--- src/rtl/ps2_host_tx.sv ---
// PS/2 host-to-device transmitter: inhibits the bus, issues request-to-send, then shifts out one
// command byte on device clock falling edges and samples the device acknowledge.
module ps2_host_tx #(
  parameter int INHIBIT_CYCLES = 2000,
  parameter int TIMEOUT_CYCLES = 40000,
  parameter int FILTER_LEN     = 8
) (
  input  logic       clk,
  input  logic       reset,
  input  logic       tx_valid,
  input  logic [7:0] tx_data,
  output logic       tx_ready,
  input  logic       ps2_clk_in,
  input  logic       ps2_data_in,
  output logic       ps2_clk_drive_low,
  output logic       ps2_data_drive_low,
  output logic       done,
  output logic       nack,
  output logic       timeout
);

  localparam int CNT_MAX = (INHIBIT_CYCLES > TIMEOUT_CYCLES) ? INHIBIT_CYCLES : TIMEOUT_CYCLES;
  localparam int CNT_W   = $clog2(CNT_MAX + 1);
  localparam int FLT_W   = $clog2(FILTER_LEN + 1);

  localparam logic [CNT_W-1:0] INHIBIT_LAST = CNT_W'(INHIBIT_CYCLES - 1);
  localparam logic [CNT_W-1:0] TIMEOUT_LAST = CNT_W'(TIMEOUT_CYCLES - 1);
  localparam logic [FLT_W-1:0] FILT_LAST    = FLT_W'(FILTER_LEN - 1);

  localparam logic [2:0] IDLE      = 3'd0;
  localparam logic [2:0] INHIBIT   = 3'd1;
  localparam logic [2:0] START     = 3'd2;
  localparam logic [2:0] SEND      = 3'd3;
  localparam logic [2:0] ACK       = 3'd4;
  localparam logic [2:0] WAIT_IDLE = 3'd5;

  logic [1:0]       clk_sync_r;
  logic [1:0]       data_sync_r;
  logic             clk_s;
  logic             data_s;
  logic             filt_clk_r;
  logic             filt_prev_r;
  logic [FLT_W-1:0] filt_cnt_r;
  logic             fall_s;

  logic [2:0]       state_r;
  logic [CNT_W-1:0] cnt_r;
  logic [3:0]       bit_idx_r;
  logic [7:0]       data_r;
  logic             bit_s;
  logic             tx_ready_r;
  logic             clk_low_r;
  logic             data_low_r;
  logic             done_r;
  logic             nack_r;
  logic             timeout_r;

  function automatic logic odd_parity(input logic [7:0] d);
    return ~^d;
  endfunction

  assign clk_s  = clk_sync_r[1];
  assign data_s = data_sync_r[1];
  assign fall_s = filt_prev_r & ~filt_clk_r;

  // Two-stage synchronizers for both raw PS/2 lines.
  always_ff @(posedge clk or posedge reset) begin
    if (reset) begin
      clk_sync_r  <= 2'b00;
      data_sync_r <= 2'b00;
    end else begin
      clk_sync_r  <= {clk_sync_r[0], ps2_clk_in};
      data_sync_r <= {data_sync_r[0], ps2_data_in};
    end
  end

  // Clock filter: accept a new level only after FILTER_LEN consecutive differing samples.
  always_ff @(posedge clk or posedge reset) begin
    if (reset) begin
      filt_clk_r  <= 1'b1;
      filt_prev_r <= 1'b1;
      filt_cnt_r  <= '0;
    end else begin
      filt_prev_r <= filt_clk_r;
      if (clk_s != filt_clk_r) begin
        if (filt_cnt_r == FILT_LAST) begin
          filt_clk_r <= clk_s;
          filt_cnt_r <= '0;
        end else begin
          filt_cnt_r <= filt_cnt_r + FLT_W'(1);
        end
      end else begin
        filt_cnt_r <= '0;
      end
    end
  end

  // Frame bit for the current index: D0..D7, odd parity, then stop.
  always_comb begin
    bit_s = 1'b1;
    case (bit_idx_r)
      4'd0, 4'd1, 4'd2, 4'd3,
      4'd4, 4'd5, 4'd6, 4'd7: bit_s = data_r[bit_idx_r[2:0]];
      4'd8:                   bit_s = odd_parity(data_r);
      default:                bit_s = 1'b1;
    endcase
  end

  // Transfer sequencer; any expiry of cnt_r while waiting on the device aborts the transfer.
  always_ff @(posedge clk or posedge reset) begin
    if (reset) begin
      state_r    <= IDLE;
      cnt_r      <= '0;
      bit_idx_r  <= 4'd0;
      data_r     <= 8'd0;
      tx_ready_r <= 1'b1;
      clk_low_r  <= 1'b0;
      data_low_r <= 1'b0;
      done_r     <= 1'b0;
      nack_r     <= 1'b0;
      timeout_r  <= 1'b0;
    end else begin
      done_r <= 1'b0;
      case (state_r)
        IDLE: begin
          clk_low_r  <= 1'b0;
          data_low_r <= 1'b0;
          if (tx_valid && tx_ready_r) begin
            data_r     <= tx_data;
            nack_r     <= 1'b0;
            timeout_r  <= 1'b0;
            tx_ready_r <= 1'b0;
            clk_low_r  <= 1'b1;
            cnt_r      <= '0;
            state_r    <= INHIBIT;
          end else begin
            tx_ready_r <= 1'b1;
          end
        end
        INHIBIT: begin
          if (cnt_r == INHIBIT_LAST) begin
            data_low_r <= 1'b1;
            cnt_r      <= '0;
            state_r    <= START;
          end else begin
            cnt_r <= cnt_r + CNT_W'(1);
          end
        end
        START: begin
          clk_low_r <= 1'b0;
          bit_idx_r <= 4'd0;
          cnt_r     <= '0;
          state_r   <= SEND;
        end
        SEND, ACK: begin
          if (fall_s) begin
            cnt_r <= '0;
            if (state_r == ACK) begin
              nack_r  <= data_s;
              state_r <= WAIT_IDLE;
            end else begin
              data_low_r <= ~bit_s;
              bit_idx_r  <= bit_idx_r + 4'd1;
              if (bit_idx_r == 4'd9) begin
                state_r <= ACK;
              end else begin
                state_r <= SEND;
              end
            end
          end else if (cnt_r == TIMEOUT_LAST) begin
            clk_low_r  <= 1'b0;
            data_low_r <= 1'b0;
            timeout_r  <= 1'b1;
            done_r     <= 1'b1;
            state_r    <= IDLE;
          end else begin
            cnt_r <= cnt_r + CNT_W'(1);
          end
        end
        WAIT_IDLE: begin
          if (filt_clk_r && data_s) begin
            done_r  <= 1'b1;
            state_r <= IDLE;
          end else if (cnt_r == TIMEOUT_LAST) begin
            timeout_r <= 1'b1;
            done_r    <= 1'b1;
            state_r   <= IDLE;
          end else begin
            cnt_r <= cnt_r + CNT_W'(1);
          end
        end
        default: begin
          clk_low_r  <= 1'b0;
          data_low_r <= 1'b0;
          state_r    <= IDLE;
        end
      endcase
    end
  end

  assign tx_ready           = tx_ready_r;
  assign ps2_clk_drive_low  = clk_low_r;
  assign ps2_data_drive_low = data_low_r;
  assign done               = done_r;
  assign nack               = nack_r;
  assign timeout            = timeout_r;

endmodule

--- config.mk ---
export PLATFORM = ihp-sg13g2
export DESIGN_NAME = ps2_host_tx
export DESIGN_NICKNAME = d
export VERILOG_FILES = /design/src/rtl/ps2_host_tx.sv
export SDC_FILE = /design/constraint.sdc
export NUM_CORES = 1
export LEC_CHECK = 0
export ABC_AREA = 1
export BUFFER_PORTS_ARGS = -buffer_cell sg13g2_buf_2
export CORE_ASPECT_RATIO = 0.75
export CORE_MARGIN = 25
export CORE_UTILIZATION = 48
export CTS_BUF_LIST = sg13g2_buf_4 sg13g2_buf_8
export CTS_CLUSTER_SIZE = 8
export DETAILED_ROUTE_END_ITERATION = 10
export PLACE_DENSITY = 0.79
export SYNTH_ARGS = -nofsm -noshare
export SYNTH_HDL_FRONTEND = slang
export SYNTH_SLANG_ARGS = --single-unit
--- constraint.sdc ---
create_clock -name clk -period 2.5 [get_ports clk]
set_clock_uncertainty 0.2 [all_clocks]
set_input_delay 0.375 -clock clk [delete_from_list [all_inputs] [get_ports clk]]
set_output_delay 0.375 -clock clk [all_outputs]
set_load 0.02 [all_outputs]
Word-level counts from Yosys, hierarchy flattened
Index checks and enable logic that the tools add are counted.

Flip-flop bits (word level): 47. Bits of input ports: 13. Output and inout bits: 6. Logic and storage cells: 117.

Add/subtract/negate cells: 3. Order comparisons: 1. Equality and inequality tests: 28. Multiplexer cells: 43. Bitwise operators: 5. Reduce and logical (&&, ||, !) cells: 22.

Operators with widths (count): $mux 16 (5); $pmux 16 s5 (1); $mux 3 (7); $eq 4x3->1 const B (5); $mux 1 (17); $add 16x1->16 const B (1); $eq 16x11->1 const B (1); $eq 16x16->1 const B (1); $mux 4 (4); $ne 2x2->1 const B (8); $pmux 3 s5 (1); $reduce_and 4->1 (3); $pmux 1 s3 (3); $reduce_and 3->1 (3); $add 4x1->4 const B (2); $eq 4x2->1 const B (2); $eq 4x4->1 const B (2); $pmux 4 s2 (1); $reduce_or 8->1 (1); $reduce_xnor 8->1 (1); $eq 3x2->1 const B (2); $eq 3x3->1 const B (2); $ne 3x3->1 const B (2); $pmux 1 s2 (3); other kinds (15) (24).

Longest topological paths before layout
Gate-level depths: netlist (run 1).

Depth in word-level cells: 7. Gate-level depth with buffers: 12. Gate-level depth less buffers: 12.

Least setup slack after synthesis (run 1)
Ideal clock, no wire load.

Kind: input to register. From: input tx_valid. To: register cnt_r[13]. Arrival time: 1.032 ns. Required time: 2.172 ns. Path slack: 1.141 ns. Stages: 8. Buffers on the path: 0. Path through: inv_1 -> o21ai_1 -> nand2_1 -> a21oi_2 -> inv_2 -> nor2_2 -> nand3_1 -> o21ai_1.

Word-level cells in the longest chain between the ends: 3.

RTL lines: from (decl) (line 10) `input logic tx_valid,`; $logic_and 1x1->1 (line 128) `if (tx_valid && tx_ready_r) begin`; $ne 2x2->1 (no source line); $reduce_and 3->1 (no source line); to (signal assigned) (line 146) `cnt_r <= cnt_r + CNT_W'(1);`; to (signal assigned) (line 177) `cnt_r <= cnt_r + CNT_W'(1);`; to (signal assigned) (line 189) `cnt_r <= cnt_r + CNT_W'(1);`; to (decl) (line 47) `logic [CNT_W-1:0] cnt_r;`.

No other way between the ends. A chain may end at the register's enable or synchronous reset.

Final worst setup path (run 1)
From: register state_r[0]. To: register cnt_r[9].

Word-level cells in the longest chain between the ends: 4. Elaborated cells on any way between the ends: 12. Classes of those cells: eq/ne: 7; mux: 1; reduce/logical: 4.

RTL lines: from (decl) (line 46) `logic [2:0] state_r;`; from (signal assigned) (line 112) `state_r <= IDLE;`; from (signal assigned) (line 135) `state_r <= INHIBIT;`; from (signal assigned) (line 144) `state_r <= START;`; $eq 3x3->1 / $eq 3x2->1 (equally long branches) (line 124) `case (state_r)`; $reduce_or 2->1 (line 124); $reduce_bool 5->1 (no source line); $reduce_and 3->1 (no source line).

Several ways; a longest one is shown, not always the timed one.

==> flow_metrics.tcl, run 1 <==
set metrics [dict create \
    htreeDepth 3 \
    viasPerCell 6.09 \
    wl_mm 6.99 \
    clock-sinks 47 \
    start_util 0.506 \
    peakVddDrop_uv 6040 \
    cp_data_required_time_ns 2.40 \
    rsz0062_at_grt "false" \
    place_inst 315 \
    synth.most_common_cell "inv_1" \
    path_buf_inv 4 \
    fanout_violations 0 \
    dieHeight_um 133 \
    syn_nets 301 \
    dieArea_um2 21400 \
    crit_path_end_kind "flop" \
    grt_pass1_wl_mm 11.9 \
    gr-total-overflow 0 \
    gp_routability_congestion 0.474 \
    n_antenna_cell 0 \
    final_cells 327 \
    fin_crit_sh 0.692 \
    path_delay_family "buffers and inverters" \
    tightest_slew_ns 0.372 \
    grt_util_all_layers 0.0480 \
    rows 21 \
    via_count 1992 \
    ys_top_cells_by_area "dfrbpq_1 (52%), inv_1 (6.0%), o21ai_1 (6.0%)" \
    grt_pass1_vias 2100 \
    final_antenna_net_count 0 \
    root_buffer "buf_4" \
    ys_seq_area_frac 0.522 \
    area_growth_syn_to_layout_pct 8.84 \
    drc 0 \
    setup_viol 0 \
    dp_hpwl_mm 5.50 \
    fp.dieW_um 161 \
    drtPass1Iterations 4 \
    cts_tree "built" \
    synthXorXnorAreaFrac 0.0329 \
    io-pin-count 19 \
    hp-class "reg -> reg" \
    cts_resized 0 \
    whs_ns -0.00404 \
    cp_max_fo 7 \
    setup-tns-final_ns 0 \
    yosysWarningCount 1 \
    synth_cell_types 26 \
    period_needed_ns 1.73 \
    grt_max_degree 9 \
    io_buffers 18 \
    fin_nets 341 \
    ys.flop_type "dfrbpq_1" \
    antenna_found_initial 0 \
    placedInstanceArea_um2 4630 \
    start_kind "flop" \
    criticalPathCategory "reg -> reg" \
    power_density_nw_per_um2 470 \
    synthTopCellsByCount "inv_1 (49), dfrbpq_1 (47), nand2_1 (35)" \
    clk_pin_slew_ns 0.04 \
    ys_ff_latch 47 \
    num_tap_cells 0 \
    clk_latency_ns 0.24 \
    yosys.area_share.simple 0.230 \
    arrival_ns 1.63 \
    design_area_um2 4800 \
    nFillCells 486 \
    status "finished with violations" \
    slew-limit-headroom 0.852 \
    max_freq_mhz 578 \
    drive_gt1_frac 0.131 \
    violations "negative hold slack" \
    synth_top_area_share 0.522 \
    synth_compound_area_frac 0.124 \
    drtIter0Drc 122 \
    syn-mean-instance-area_um2 15.3 \
    path_cells "inv_1 > nor2_1 > inv_1 > nor2_2 > nand2_1 > nand2_1 > a21oi_2 > inv_2 > buf_1 > a21oi_1 > nand3_1 > o21ai_1" \
    synth_top_area_cell "dfrbpq_1" \
    setup_ws_ns 0.770 \
    finalHoldViolations 2 \
    preCtsSetupSlack_ns 0.741 \
    core-area_um2 8730 \
    clockBufferDepth 2 \
    cpMaxStageDelayCell "dfrbpq_1" \
    wire_per_inst_um 21.4 \
    leakage_nw 266 \
    muxShareOfSynthArea 0.0247 \
    drv_slew 0 \
    drv_cap 0 \
    cts_inserted_buffers 9 \
    synth_area_um2 4410 \
    slowest_delay_ns 0.23 \
    synth_comb_area_leader "simple AND/OR/NAND/NOR gates" \
    syn_inst 288 \
]
==> layout make-up <==
class                      count  area [um2]  share of cell area
timing repair buffer          31         276              0.0574
clock buffer                   9         131              0.0272
sequential                    47        2300               0.479
clock inverter                 1        5.44             0.00113
inverter                      50         274              0.0570
multi-input combinational    189        1810               0.378
==> cells by family (layout without fill, tap and decap cells) <==
family,after synthesis,in the layout
AND/OR/NAND/NOR,116,116
AO/OA/AOI/OAI,57,57
multiplexers,6,6
XOR/XNOR,10,10
flip-flops,47,47
buffers and inverters,52,91
==> cells in the final DEF, fill, tap and decap left out <==
cell type / n
nor2b_1: 4
dfrbpq_1: 47
nand3b_1: 2
o21ai_1: 29
a22oi_1: 4
a221oi_1: 1
nor3_1: 10
buf_4: 9
xor2_1: 3
xnor2_1: 7
nand2_2: 5
nand2_1: 35
nand2b_1: 5
nand4_1: 6
a21oi_2: 1
buf_2: 18
nand3_1: 19
inv_1: 50
a21oi_1: 19
inv_2: 1
nor3_2: 3
buf_1: 11
dlygate4sd3_1: 2
nor2_1: 20
nor2_2: 6
a21o_1: 3
mux2_1: 6
nor4_1: 1
==> stage by stage <==
stage | total power [mW] | utilization
floorplan | 1.82 | -
global placement | 1.96 | 0.531
detailed placement | 1.98 | 0.531
CTS | 2.27 | 0.547
global route | 2.39 | 0.550
finish | 2.26 | 0.550
==> metal layers <==
| metal | global-route usage | vias up | routed length, um |
|---|---|---|---|
| Metal1 | - | 1068 | - |
| Metal2 | 0.116 | 881 | 3460 |
| Metal3 | 0.0800 | 41 | 3340 |
| Metal4 | 0 | 2 | 173 |
| Metal5 | 0 | - | 21 |
==> power breakdown <==
part           internal, mW  total (mW)  switching [mW]
sequential             1.24        1.33          0.0818
clock                 0.133       0.292           0.158
combinational         0.256       0.641           0.385
==> registers in the layout (all words and copies together), names as in the netlist <==
register,cells
clk_sync_r,2
nack,1
done,1
bit_idx_r,4
ps2_data_drive_low,1
ps2_clk_drive_low,1
filt_clk_r,1
state_r,3
timeout,1
tx_ready,1
filt_cnt_r,4
filt_prev_r,1
cnt_r,16
data_sync_r,2
data_r,8
==> repair_timing <==
action,4_1_cts,5_1_grt
hold buffers,0,2
setup buffers,0,0
endpoints found under the hold margin,0,2
==> worst paths after layout <==
kind | from | end | slack, ns | cells after the start
max reg2reg | state_r[0] | cnt_r[9] | 0.77 | 12
min | data_sync_r[0] | data_sync_r[1] | -0.004 | 0
max in group asynchronous | reset | cnt_r[15] | 1.34 | 4
min reg2reg | data_sync_r[0] | data_sync_r[1] | -0.004 | 0
min in group asynchronous | reset | cnt_r[8] | 0.23 | 2
max | state_r[0] | cnt_r[9] | 0.77 | 12
(Power assumes the default switching activity.)
==> inputs of run 2 (changes only) <==
--- a/config.mk
+++ b/config.mk
@@ -13,7 +13,7 @@
 export CTS_BUF_LIST = sg13g2_buf_4 sg13g2_buf_8
 export CTS_CLUSTER_SIZE = 8
 export DETAILED_ROUTE_END_ITERATION = 10
-export PLACE_DENSITY = 0.79
+export PLACE_DENSITY = 0.81
 export SYNTH_ARGS = -nofsm -noshare
 export SYNTH_HDL_FRONTEND = slang
 export SYNTH_SLANG_ARGS = --single-unit
==> constraint.sdc (replaced) <==
create_clock -name clk -period 1.5 [get_ports clk]
set_clock_uncertainty 0.2 [all_clocks]
set_input_delay 0.225 -clock clk [delete_from_list [all_inputs] [get_ports clk]]
set_output_delay 0.225 -clock clk [all_outputs]
set_load 0.02 [all_outputs]
==> flow_metrics.tcl, run 2 (synthesized netlist as in run 1, its figures left out) <==
set metrics [dict create \
    rows 21 \
    drc 0 \
    setup_ws_ns -0.0395 \
    cts_tree "built" \
    viasPerCell 5.83 \
    n_antenna_cell 0 \
    final_cells 366 \
    crit_path_end_kind "flop" \
    setup_viol 1 \
    criticalPathCategory "reg -> reg" \
    clockBufferDepth 2 \
    area_growth_syn_to_layout_pct 20.0 \
    finalHoldViolations 0 \
    rsz0062_at_grt "true" \
    final_antenna_net_count 0 \
    grt_pass1_wl_mm 12.7 \
    highest_layer "Metal5" \
    wire_per_inst_um 21.3 \
    start_kind "flop" \
    clk_latency_ns 0.23 \
    setup-tns-final_ns -0.0395 \
    fin_crit_sh 1.03 \
    cts_inserted_buffers 9 \
    wl_mm 7.79 \
    dieArea_um2 21400 \
    start_util 0.506 \
    gr-total-overflow 0 \
    grt_util_all_layers 0.0503 \
    place_inst 333 \
    swShare 0.287 \
    drtIter0Drc 151 \
    num_tap_cells 0 \
    max_freq_mhz 650 \
    peakVddDrop_uv 8520 \
    io_buffers 18 \
    power_frac_clock 0.121 \
    biggestRegsByFlops "cnt_r (16), data_r (8)" \
    drive_gt1_frac 0.199 \
    clk_pin_slew_ns 0.04 \
    grt_pass1_vias 2186 \
    tightest_slew_ns 0.307 \
    utilization 0.607 \
    drv_cap 0 \
    via_count 2134 \
    fin_nets 380 \
    finalPower_mw 4.02 \
    wl_metal2_mm 4.06 \
    largest_reg_flops 16 \
    leakage_nw 247 \
    slew-limit-headroom 0.878 \
    fp.dieW_um 161 \
    reg2reg_depth 10 \
    cp_max_fo 5 \
    power_density_nw_per_um2 760 \
    cp_data_required_time_ns 1.42 \
    status "finished with violations" \
    layout_commonest_cell "inv_1" \
    whs_ns 0.00294 \
    p_sw_mw 1.15 \
    gp_routability_congestion 0.483 \
    most-common-layout-cells "inv_1 (44), dfrbpq_1 (42), buf_1 (34)" \
    drv_slew 0 \
    drtPass1Iterations 4 \
    top_register "cnt_r" \
    dieHeight_um 133 \
    holdPathStages 0 \
    core-area_um2 8730 \
    p_int_mw 2.87 \
    period_needed_ns 1.54 \
    clock-sinks 47 \
    htreeDepth 3 \
    hp-class "reg -> reg" \
    root_buffer "buf_4" \
    metal3_length_mm 3.44 \
    dr_wl_metal4_um 231 \
    violations "negative setup slack" \
    dp_hpwl_mm 5.96 \
    grt_max_degree 9 \
    combinationalPowerShare 0.328 \
    antenna_found_initial 0 \
    p_seq_frac 0.551 \
    arrival_ns 1.46 \
    io-pin-count 19 \
    fanout_violations 0 \
]
## run 2: changes by cell type in the layout (fill, tap and decap cells not counted), sizes merged
cell,before,now
buf,38,69
dlygate4sd3,2,10
## run 2: worst paths after layout
| path | from | to | slack [ns] |
|---|---|---|---|
| setup / recovery | cnt_r[0] | cnt_r[15] | -0.04 |
| hold / removal | clk_sync_r[0] | clk_sync_r[1] | 0.003 |
| setup reg to reg | cnt_r[0] | cnt_r[15] | -0.04 |
| hold reg to reg | clk_sync_r[0] | clk_sync_r[1] | 0.003 |
| max in group asynchronous | reset | timeout | 0.65 |
| min in group asynchronous | reset | data_sync_r[1] | 0.14 |
## run 2: layout make-up
class	instances	area, um2
clock buffers	9	131
clock inverters	1	5.44
fillers	451	3430
inverters	50	288
multi-input cells	189	1870
flip-flops and latches	47	2310
repair buffers	70	689
## run 2: critical path, stage by stage (launching register included)
cell      delay (ns)
dfrbpq_2        0.20
nand2_2         0.07
nor3_2          0.19
nand4_1         0.15
buf_2           0.12
nor3_2          0.14
nand4_1         0.18
nand2_2         0.06
nand2_2         0.05
nand2_2         0.03
nand2_1         0.04
## run 2: layer usage
layer,vias to the layer above,global-route usage
Metal1,1142,-
Metal2,929,0.122
Metal3,59,0.0839
Metal4,4,0
Metal5,-,0
## run 2: what timing repair did
action	in CTS	in global routing
hold buffers	10	0
gates resized for setup	2	25
pin swaps	0	13
hold endpoints to repair	10	0
setup buffers	0	13
endpoints found under the setup margin	10	24
## run 2: power by group through the flow
stage | Clock, mW | Sequential [mW] | Combinational (mW)
after detailed placement | 0 | 2.23 | 1.16
after global routing | 0.543 | 2.24 | 1.45
after floorplan | 0 | 2.22 | 0.819
after CTS | 0.497 | 2.21 | 1.19
final | 0.486 | 2.22 | 1.32
after global placement | 0 | 2.22 | 1.12
## run 2: stage by stage
step	setup WS, ns	instance area, um2
global placement	0.0535	4800
CTS	0.00266	5110
global route	-0.107	5290
finish	-0.0395	5290
detailed placement	-0.0213	4800
floorplan	0.0460	4410
==> inputs of run 3 (changes only) <==
--- a/config.mk
+++ b/config.mk
@@ -13,7 +13,7 @@
 export CTS_BUF_LIST = sg13g2_buf_4 sg13g2_buf_8
 export CTS_CLUSTER_SIZE = 8
 export DETAILED_ROUTE_END_ITERATION = 10
-export PLACE_DENSITY = 0.81
+export PLACE_DENSITY = 0.79
 export SYNTH_ARGS = -nofsm -noshare
 export SYNTH_HDL_FRONTEND = slang
 export SYNTH_SLANG_ARGS = --single-unit
==> constraint.sdc (replaced) <==
create_clock -name clk -period 1.61 [get_ports clk]
set_clock_uncertainty 0.2 [all_clocks]
set_input_delay 0.2415 -clock clk [delete_from_list [all_inputs] [get_ports clk]]
set_output_delay 0.2415 -clock clk [all_outputs]
set_load 0.02 [all_outputs]
==> flow_metrics.tcl, run 3 (synthesized netlist as in run 1, its figures left out) <==
set metrics [dict create \
    status "finished, final reports clean" \
    num_tap_cells 0 \
    metal4_usage 0.000851 \
    grt_util_all_layers 0.0494 \
    design_area_um2 5110 \
    clockBufferDepth 2 \
    grt_pass1_vias 2125 \
    drv_cap 0 \
    criticalPathCategory "reg -> reg" \
    core-area_um2 8730 \
    drtPass1Iterations 4 \
    fp.dieW_um 161 \
    io-pin-count 19 \
    crit_path_end_kind "flop" \
    cp_data_required_time_ns 1.53 \
    multi_input_area_um2 1820 \
    cp_max_fo 6 \
    root_buffer "buf_4" \
    cpMaxStageDelayCell "dfrbpq_2" \
    area_growth_syn_to_layout_pct 15.7 \
    wire_per_inst_um 21.4 \
    slowest_delay_ns 0.21 \
    period_needed_ns 1.53 \
    fanout_violations 0 \
    drive_gt1_frac 0.162 \
    final_antenna_net_count 0 \
    arrival_ns 1.45 \
    power_density_nw_per_um2 713 \
    setup_viol 0 \
    max_freq_mhz 652 \
    via_count 2104 \
    tightest_slew_ns 0.344 \
    grt_pass1_wl_mm 12.3 \
    fin_crit_sh 0.952 \
    slew-limit-headroom 0.863 \
    most-common-layout-cells "inv_1 (47), dfrbpq_1 (44), nand2_1 (34)" \
    holdCritStartpoint "data_sync_r[0]" \
    rows 21 \
    start_util 0.506 \
    crit_start "cnt_r[0]" \
    peakVddDrop_uv 17000 \
    dieArea_um2 21400 \
    largest_reg_flops 16 \
    drv_slew 0 \
    clk_latency_ns 0.23 \
    gp_routability_congestion 0.475 \
    nFillCells 469 \
    drtIter0Drc 115 \
    viasPerCell 5.98 \
    regArea_um2 2310 \
    io_buffers 18 \
    wl_mm 7.53 \
    leakage_nw 252 \
    placedInstanceArea_um2 4740 \
    clk_pin_slew_ns 0.05 \
    dieHeight_um 133 \
    grt_use_metal2 0.121 \
    path_cells "nand2_2 > nor3_2 > nand4_1 > buf_2 > nor3_2 > nand4_1 > nand3b_1 > nand2_1" \
    dp_hpwl_mm 5.72 \
    drc 0 \
    hp-class "reg -> reg" \
    grt_max_degree 9 \
    cts_tree "built" \
    finalHoldViolations 0 \
    clock-sinks 47 \
    start_kind "flop" \
    whs_ns 0.000652 \
    antenna_found_initial 0 \
    biggestRegsByFlops "cnt_r (16), data_r (8)" \
    grt-busiest-layer "Metal2" \
    rr_startpoint "cnt_r[0]" \
    layout_commonest_cell "inv_1" \
    htreeDepth 3 \
    cts_inserted_buffers 9 \
    fin_nets 366 \
    gr-total-overflow 0 \
    n_antenna_cell 0 \
    top_register "cnt_r" \
    grt_use_metal3 0.0807 \
]
-- run 3: cell count changes in the layout (fill, tap and decap cells not counted), moves of 3 or more --
cell,before,now
nor3_2,6,3
buf_1,34,23
nor3_1,7,10
inv_1,44,47
-- run 3: worst max-delay path, delay by kind of cell (launching register included) --
kind | cells | cell delay (ns)
buffers and inverters | 1 | 0.13
flip-flops | 1 | 0.21
AND/OR/NAND/NOR | 7 | 0.89
-- run 3: routing by layer --
layer / vias to the layer above / share of wire / wire (um)
Metal1: 1116 / - / -
Metal2: 952 / 0.52 / 3890
Metal3: 34 / 0.46 / 3430
Metal4: 2 / 0.028 / 209
Metal5: - / 0.00053 / 4
-- run 3: metrics by stage --
step                      utilization  TNS, ns  instances  power [mW]  setup slack (ns)
after floorplan                     -        0        288        2.83             0.140
after CTS                       0.572        0        342        3.61            0.0696
after global placement          0.544        0        325        3.10             0.124
after detailed placement        0.544        0        325        3.14            0.0930
after global routing            0.585  -0.0532        352        3.83           -0.0458
final                           0.585        0        352        3.64            0.0767
-- run 3: timing repair --
item,CTS,global route
hold buffers,7,2
endpoints found under the setup margin,0,19
resized for setup,0,8
hold endpoints to repair,7,2
setup buffers,0,8
-- run 3: final cells by class --
cell class / instances / area share
clock inverters: 1 / 0.00107
clock buffers: 9 / 0.0256
multi-input cells: 189 / 0.357
repair buffers: 56 / 0.110
inverters: 50 / 0.0547
flip-flops and latches: 47 / 0.452
-- run 3: report_power, final --
| group | total [mW] | internal (mW) | switching [mW] |
|---|---|---|---|
| clock | 0.452 | 0.207 | 0.244 |
| sequential | 2.08 | 1.94 | 0.139 |
| combinational | 1.12 | 0.463 | 0.652 |
| total | 3.64 | 2.61 | 1.04 |
-- run 3: final timing paths --
kind	slack, ns	end	depth (start not counted)
worst max-delay path	0.08	cnt_r[15]	8
worst min-delay path	0.0007	data_sync_r[1]	0
worst max register to register	0.08	cnt_r[15]	8
worst min register to register	0.0007	data_sync_r[1]	0
max in group asynchronous	0.78	bit_idx_r[0]	4
min in group asynchronous	0.13	filt_cnt_r[0]	2
